File: src/rtl/f_pc_npc.sv
// F-stage program counter and next-PC selector for the 5-stage MIPS pipeline.
// Resolves exception entry, stall, eret and D-stage branch/jump redirection into the fetch PC.
module f_pc_npc #(
   parameter logic [31:0] RESET_PC  = 32'h0000_3000,
   parameter logic [31:0] EXC_ENTRY = 32'h0000_4180,
   parameter logic [31:0] IM_LO     = 32'h0000_3000,
   parameter logic [31:0] IM_HI     = 32'h0000_6ffc
) (
   input  logic        clk_i,
   input  logic        reset_ni,
   input  logic        stall_i,
   input  logic        req_i,
   input  logic        eret_i,
   input  logic [31:0] epc_i,
   input  logic [2:0]  npc_op_i,
   input  logic        b_jump_i,
   input  logic [31:0] d_pc_i,
   input  logic [15:0] d_imm16_i,
   input  logic [25:0] d_imm26_i,
   input  logic [31:0] d_rs_i,
   output logic [31:0] f_pc_o,
   output logic        f_bd_o,
   output logic        f_exc_adel_o,
   output logic        f_squash_o
);

   localparam logic [2:0] NpcSeq    = 3'd0;
   localparam logic [2:0] NpcBranch = 3'd1;
   localparam logic [2:0] NpcJump   = 3'd2;
   localparam logic [2:0] NpcJr     = 3'd3;

   logic [31:0] f_pc_q, f_pc_d;
   logic [31:0] seq_pc;
   logic [31:0] br_target;
   logic [31:0] j_target;
   logic [31:0] br_offset;
   logic        is_branch, is_jump, is_jr;

   // Targets are computed unconditionally; selection below applies the priority.
   assign br_offset = {{14{d_imm16_i[15]}}, d_imm16_i, 2'b00};
   assign br_target = d_pc_i + 32'd4 + br_offset;
   assign j_target  = {d_pc_i[31:28], d_imm26_i, 2'b00};
   assign seq_pc    = f_pc_q + 32'd4;

   assign is_branch = (npc_op_i == NpcBranch);
   assign is_jump   = (npc_op_i == NpcJump);
   assign is_jr     = (npc_op_i == NpcJr);

   always_comb begin
      f_pc_d = seq_pc;
      if (req_i) begin
         f_pc_d = EXC_ENTRY;
      end else if (stall_i) begin
         f_pc_d = f_pc_q;
      end else if (eret_i) begin
         f_pc_d = epc_i;
      end else if (is_branch && b_jump_i) begin
         f_pc_d = br_target;
      end else if (is_jump) begin
         f_pc_d = j_target;
      end else if (is_jr) begin
         f_pc_d = d_rs_i;
      end
   end

   always_ff @(posedge clk_i) begin
      if (!reset_ni) begin
         f_pc_q <= RESET_PC;
      end else begin
         f_pc_q <= f_pc_d;
      end
   end

   assign f_pc_o = f_pc_q;

   // Any control transfer in D marks the next fetch as a delay slot, taken or not.
   assign f_bd_o       = is_branch || is_jump || is_jr;
   assign f_exc_adel_o = (f_pc_q[1:0] != 2'b00) || (f_pc_q < IM_LO) || (f_pc_q > IM_HI);
   assign f_squash_o   = eret_i && !stall_i && !req_i;

endmodule
File: config.mk
export PLATFORM = ihp-sg13g2
export DESIGN_NAME = f_pc_npc
export DESIGN_NICKNAME = d
export VERILOG_FILES = /design/src/rtl/f_pc_npc.sv
export SDC_FILE = /design/constraint.sdc
export NUM_CORES = 1
export LEC_CHECK = 0
export CORE_UTILIZATION = 67
export DETAILED_ROUTE_END_ITERATION = 6
export DONT_BUFFER_PORTS = 1
export PLACE_DENSITY = 0.84
export SYNTH_ARGS = -nofsm -noshare
export SYNTH_HDL_FRONTEND = slang
export SYNTH_SLANG_ARGS = --single-unit
File: constraint.sdc
create_clock -name clk_i -period 2.56 [get_ports clk_i]
set_input_delay 0.256 -clock clk_i [delete_from_list [all_inputs] [get_ports clk_i]]
set_output_delay 0.256 -clock clk_i [all_outputs]
set_load 0.05 [all_outputs]
==> summary by stage, run 1 <==
Floorplan
The die span in x is about 150 µm. The number of top-level pins is about 180. The floorplan step set the die height to between 150 and 200 µm. Once the floorplan was initialized, standard cells occupied between 60% and 70% of the core.

The region available for standard cell placement spans 13,300 µm². The number of well taps is 0. The number of core rows is 30. The die footprint is approximately 23,000 µm².

Setup path
The endpoint identified for the worst register-to-register timing path is f_pc_o[30]$_SDFFE_PP0N_. By startpoint and endpoint, the worst setup path is classified as flip-flop to flip-flop. The top cell family by delay on the critical path is simple AND/OR/NAND/NOR gates. The beginning of the worst register-to-register path is f_pc_o[16]$_SDFFE_PP0N_. At the worst endpoint, the arrival time is roughly 2.3 ns. STA classifies the critical path startpoint as a flip-flop. The worst reg-to-reg path cell count is 10. Walking the worst path, the cells encountered are inv_1 > nor4_1 > nand4_1 > nor3_2 > nand3_1 > nand3_1 > nand2_1 > a22oi_1 > nor2_1 > a21o_1.

The maximum fanout encountered on the critical timing path is 7. By instance count, the cell type seen most on the critical path is nand3_1. The critical path endpoint category is a flip-flop. The register-to-register path setup slack is roughly 0.37 ns.

In this design, the stage delay of the slowest critical-path cell is between 0.4 and 0.5 ns. The highest-delay cell along the critical path is nand4_1. The source of the critical timing path is f_pc_o[16]$_SDFFE_PP0N_. The number of buffers and inverters on the critical path is 1. STA puts the critical path data required time at ~2.7 ns.

STA
The post-route setup TNS is 0 ns. Setup violations remaining at the end of the flow were counted as 0. Setup repair after global routing left no endpoint under its margin.

The max-fanout violation count was 0. The final number of max-transition violations was 0. Derived from the worst setup path, the maximum achievable clock frequency is 456 MHz. The tightest slew margin relative to the limit is between 70% and 80%. The count of endpoints failing hold in the final timing report was 0. At the pin with the least slew margin, the transition time is 0.615 ns. The final worst clock skew is about 0.011 ns. For the finished layout, the period the worst path requires is about 2.2 ns. The share of the clock period used by the worst path after layout is 85.7%.

Drt
The final route contains 5,955 vias. Dividing the detail-routed wire length by the instance count gives between 30 and 40 µm. For this block, the initial DRC count from the detailed router was about 530. The residual DRC count is 0. Wires add up to between 20 and 25 mm. Detailed routing placed a total of approximately 1.8 mm of wire on Metal4. The average vias per placed instance is about 7.3.

The routed design uses between 10 and 15 mm of Metal3 wire. For this block, wires on Metal2 add up to 11.5 mm. The count of nets left with antenna violations once routing finished came out at 0.

Before antenna repair, the detailed router went through 4 iterations.

GRT
The maximum number of pins on one net before global-route repair is 46. The total routing resource utilization after global routing is 14.1%. The first global-routing pass estimated between 30 and 40 mm of wire. The number of antenna violations at the first check in global routing is 0.

The number of global-route vias before repair is approximately 5.6k. For this run the aggregate overflow at the end of global routing stands at 0.

Clock tree
Buffers added to address setup during post-CTS repair amount to 0. The clock sink count is 32. TritonCTS built the clock tree.

The longest clock path from root to sink contains 2 buffers. The clock transition at the registers of the reported paths is 0.05 ns. Post-CTS repair changed the size of 0 cells. The count of hold-fix buffers inserted at cts is 0. For the worst-skew pair, the clock arrives at the later sink with an insertion delay of roughly 0.23 ns. The number of H-tree levels is 3. The total CTS buffers is 9. The tree is rooted in a buf_4.

Yosys
For this run, the number of Yosys warnings is 1. The synthesized design contains 32 register bits. Counting every instance in the synthesized netlist gives 826. The netlist area before placement is roughly 9000 µm².

The count of distinct cell types in the synthesized netlist is 32. The average cell area after synthesis is approximately 11 µm². Sequential cells were found to cover 17.0% of the synthesized design area.

Place
The final HPWL from detailed placement is between 20 and 25 mm. The global placement routability congestion is 0.599. Buffers placed on the I/O ports in this run total 0.

Pwr
The total power is between 1 and 1.5 mW. IR analysis of the VDD net gives a maximum drop of about 0.0047 V. The power density of the placed cells is 152 nW/µm². The leakage power figure is ~280 nW.

Min path
The hold path startpoint is reset_ni. The class of the worst hold path is primary input to flip-flop. The hold path endpoint is f_pc_o[8]$_SDFFE_PN0P_. The cell depth of the worst min-delay path is 2.

Finish
The share of cells above drive strength 1 is roughly 1.5%. The diode insertion count for antenna repair is 0. The register with the most flip-flops in the layout has 32 of them.

After filler insertion, the fill cell instance count of the layout stands at between 700 and 800. The layout overhead on the synthesized area is -0.412%. The post-layout net count is around 970.

Flow run
The number of max-cap violations is 0.

Outcome
The run finished with clean final reports.
==> how the worst max path moves through the flow <==
| stage | end | slack (ns) | depth (start not counted) |
|---|---|---|---|
| 5_1_grt | f_pc_o[30]$_SDFFE_PP0N_ | 0.20 | 10 |
| 2_1_floorplan | f_pc_o[30]$_SDFFE_PP0N_ | 0.58 | 14 |
| 6_report | f_pc_o[30]$_SDFFE_PP0N_ | 0.37 | 10 |
| 3_3_place_gp | f_pc_o[19]$_SDFFE_PP0N_ | 0.43 | 10 |
| 3_5_place_dp | f_pc_o[19]$_SDFFE_PP0N_ | 0.34 | 10 |
| 4_1_cts | f_pc_o[30]$_SDFFE_PP0N_ | 0.43 | 10 |
==> layout by cell type (no fill, tap or decap), types with 32 or more instances in the layout <==
| cell type | instances |
|---|---|
| o21ai_1 | 91 |
| a21oi_1 | 90 |
| nand3_1 | 43 |
| dfrbpq_1 | 32 |
| tiehi | 32 |
| xnor2_1 | 53 |
| nand2_1 | 76 |
| nor2_1 | 85 |
| inv_1 | 39 |
| buf_1 | 34 |
==> final cells by class <==
cell class                 count  area, µm²  area share, %
timing repair buffer          34        247           2.68
multi-input combinational    673       6810           74.0
clock buffer                   9        131           1.42
sequential                    32       1570           17.0
inverter                      39        212           2.31
tie                           32        232           2.52
==> per-layer routing <==
layer / part of all wire (%) / vias to the layer above / global-route usage (%)
Metal4: 7.3 / 16 / 0.392
Metal3: 46 / 333 / 22.8
Metal5: 0.58 / - / 0
Metal2: 46 / 2776 / 34.8
Metal1: - / 2830 / -
==> cells in the mapped netlist, drive strengths merged <==
library cell / number / area [µm²]
and4: 5 / 72.6
nand2: 76 / 552
nor4: 17 / 207
and3: 8 / 102
o21ai: 91 / 826
or3: 4 / 50.8
mux2: 25 / 454
or2: 2 / 18.1
inv: 39 / 212
nor3: 18 / 171
or4: 1 / 14.5
nor2: 85 / 617
nand2b: 24 / 218
a21o: 17 / 216
and2: 27 / 245
nand4: 12 / 131
a22oi: 17 / 184
a221oi: 20 / 290
xor2: 20 / 290
buf: 81 / 640
a21oi: 90 / 816
nand3b: 5 / 63.5
nor2b: 13 / 118
xnor2: 53 / 769
nand3: 43 / 390
tiehi: 1 / 7.26
dfrbpq: 32 / 1570
==> report_power, final <==
| group | total (mW) | switching, mW | internal (mW) |
|---|---|---|---|
| Sequential | 0.739 | 0.0408 | 0.698 |
| Combinational | 0.409 | 0.248 | 0.161 |
| Clock | 0.255 | 0.127 | 0.129 |
==> stage by stage <==
stage,instance area [µm²],cells,setup slack [ns],hold slack [ns],util (%)
global placement,9070,810,0.426,0.347,68.3
floorplan,9470,857,0.582,0.341,-
detailed placement,9070,810,0.340,0.344,68.3
finish,9200,819,0.367,0.121,69.3
global route,9200,819,0.195,0.113,69.3
CTS,9200,819,0.433,0.110,69.3
==> worst register-to-register path, delay by kind of cell (launching register included) <==
kind,cells,stage delay (ns)
AND/OR/NAND/NOR,7,1.33
buffers and inverters,1,0.17
flip-flops,1,0.37
AO/OA/AOI/OAI,2,0.21
==> logic make-up after synthesis <==
group	after synthesis	synth area share, %
DFF	32	17.0
AOI/OAI and AO/OA	235	25.2
muxes	25	4.91
xor gates and xnor gates	73	11.5
buffers and inverters	120	9.23
and+or+nand+nor	340	32.1
other	1	0.0785
Power figures use the tool's default switching activity.
==> run 2, diff against run 1 <==
Settings changed: CORE_UTILIZATION 67 to 55, PLACE_DENSITY 0.84 to 0.7.
==> summary by stage, run 2 (synthesis gave the netlist of run 1 again) <==
Outcome
The flow ran to the end, and the final reports show no timing, DRC or antenna violations.

GRT
The number of antenna violations at the first check in global routing is 0. The total routing resource utilization after global routing is between 10 and 15%. Entering global routing, the biggest net connects 46 pins. The first global-routing pass estimated about 38 mm of wire. The total overflow reported by the global router is 0. The number of global-route vias before repair is around 5.4k.

Place
The global placement routability congestion is 0.533. After detailed placement, the total cell area comes to approximately 9100 µm². The final HPWL from detailed placement is approximately 21 mm. After detailed placement, the design holds a cell count of between 800 and 900. The port buffer count is 0. Timing analysis after detailed placement gives a worst setup slack of 0.336 ns.

STA
The count of endpoints failing hold in the final timing report is 0. The final setup violation count is 0. The final worst clock skew is roughly 0.0039 ns. In the post-route analysis, the smallest setup slack over all paths is roughly 0.46 ns.

Setup repair after global routing left no endpoint under its margin. The post-route setup TNS is 0 ns. The final number of max-transition violations came to 0. Counting I/O delays and the setup requirement, the final critical path takes 2.10 ns. Timing would allow up to approximately 480 MHz. At the pin with the least slew margin, the transition time is between 0.6 and 0.7 ns. The worst-case hold slack is 0.127 ns. The tightest slew margin relative to the limit is 75.4%. In the finished design, the share of the clock period the worst path needs comes to around 82%. The max-fanout violation count is 0.

Drt
After detailed routing, the wire length on Metal2 is roughly 12 mm. The wire length after detailed routing is between 20 and 30 mm. Wire segments on Metal4 add up to roughly 1.4 mm in the final route. The number of detailed-routing iterations run before antenna repair is 5. The residual DRC count is 0. The detailed router placed between 5k and 6k vias in this run. Summed over all nets, wire length on Metal3 after detailed routing comes to between 10 and 15 mm. The average vias per placed instance is between 6 and 7.

The highest metal layer carrying signal wires in the routed design is Metal4. Once detail routing completed, the nets flagged for antenna violations numbered 0. The average wire length per cell after detail routing is 31.3 µm. The detailed router's first-iteration violation count is 462.

Finish
After the flow finishes, the layout carries non-filler instances totaling just over 800. Compared with the post-synthesis result, the final layout area differs by -0.569%. 0 antenna diodes ended up in the layout. The share of cells above drive strength 1 is around 1.5%.

The post-layout net count is between 900 and 1k. The register with the most flip-flops in the layout has 32 of them. The library cell used most frequently in the layout, excluding fill and tap cells, is o21ai_1. The final core utilization is a little under three fifths.

The library cells used most frequently in the layout, excluding fill and tap cells, are o21ai_1, a21oi_1, nor2_1, nand2_1, xnor2_1. The post-layout instance area is between 9000 and 10,000 µm².

Flow run
The number of max-cap violations is 0.

Floorplan
The core region is between 15,000 and 20,000 µm². The number of top-level pins is about 180. The starting density of the core is around 57%. The height of the chip is between 150 and 200 µm.

The number of core rows is 33. The number of well taps is 0. The die span in x is 165 µm. The die footprint is approximately 27,000 µm².

Pwr
In this run the static leakage power is around 450 nW. Dividing total power by cell area gives a power density of 152 nW/µm². The worst-case IR drop observed on VDD is ~0.0044 V.

The total power is around 1.4 mW.

Clock tree
The count of hold-fix buffers inserted at cts is 0. After clock tree synthesis, the clock-pin slew on the worst setup and hold paths is around 0.040 ns. CTS placed an instance of buf_4 at the clock tree root. Buffers inserted during clock tree synthesis total 9. The number of setup buffers added after CTS is 0. The clock sink count is 32. The number of buffers on the longest clock path is 2.

The TritonCTS clock tree is done. In this run, post-CTS repair resized a total of 0 instances. The clock reaches the later pin of the worst-skew pair after roughly 0.22 ns. The H-tree generated during clock tree synthesis spans 3 levels.

Setup path
The worst endpoint required time is ~2.7 ns. For the worst setup path, the data arrival time is approximately 2.2 ns. The maximum fanout encountered on the critical timing path is 5. The register-to-register path setup slack is 0.46 ns. The kind of critical path is flip-flop to flip-flop.

The beginning of the worst register-to-register path is f_pc_o[16]$_SDFFE_PP0N_. For the worst flop-to-flop path, the logic depth is 10. The reg-to-reg critical path endpoint is f_pc_o[30]$_SDFFE_PP0N_.

The worst setup path is launched from a flip-flop. The critical path endpoint category is a flip-flop.

Min path
The class of the worst hold path is primary input to flip-flop. The cell depth of the worst min-delay path is 2. The hold path startpoint is reset_ni.

The hold path endpoint is f_pc_o[8]$_SDFFE_PN0P_.
## run 2: routing by layer
metal,GRT usage [%],vias to the layer above
Metal1,-,2821
Metal2,30.0,2617
Metal3,20.4,245
Metal4,0.338,0
Metal5,0,-
## run 2: power by group
| group | switching [mW] | internal (mW) |
|---|---|---|
| logic | 0.241 | 0.160 |
| clock network | 0.126 | 0.129 |
| registers | 0.0422 | 0.698 |
| total | 0.409 | 0.987 |
## run 2: critical path: stages, from the launching register on
cell and delay [ns]:
dfrbpq_1 0.38, inv_1 0.18, nor4_1 0.27, nand4_1 0.33, nor3_2 0.27, nand3_1 0.16
nand3_1 0.08, nand2_1 0.07, a22oi_1 0.09, nor2_1 0.05, a21o_1 0.10
## run 2: final cells by class
| cell class | count | area (µm²) |
|---|---|---|
| Clock buffer | 9 | 131 |
| Tie cell | 32 | 232 |
| Multi-Input combinational cell | 673 | 6810 |
| Fill cell | 977 | 6920 |
| Inverter | 39 | 212 |
| Timing Repair Buffer | 32 | 232 |
| Sequential cell | 32 | 1570 |
## run 2: worst max path at each step
stage	from	endpoint	slack, ns	depth (start not counted)
floorplan	f_pc_o[2]$_SDFFE_PP0N_	f_pc_o[30]$_SDFFE_PP0N_	0.58	14
global placement	d_pc_i[2]	f_pc_o[19]$_SDFFE_PP0N_	0.39	10
detailed placement	d_pc_i[2]	f_pc_o[20]$_SDFFE_PP0N_	0.34	10
CTS	f_pc_o[12]$_SDFFE_PN1P_	f_pc_o[30]$_SDFFE_PP0N_	0.48	10
global route	f_pc_o[16]$_SDFFE_PP0N_	f_pc_o[30]$_SDFFE_PP0N_	0.25	10
finish	f_pc_o[16]$_SDFFE_PP0N_	f_pc_o[30]$_SDFFE_PP0N_	0.46	10
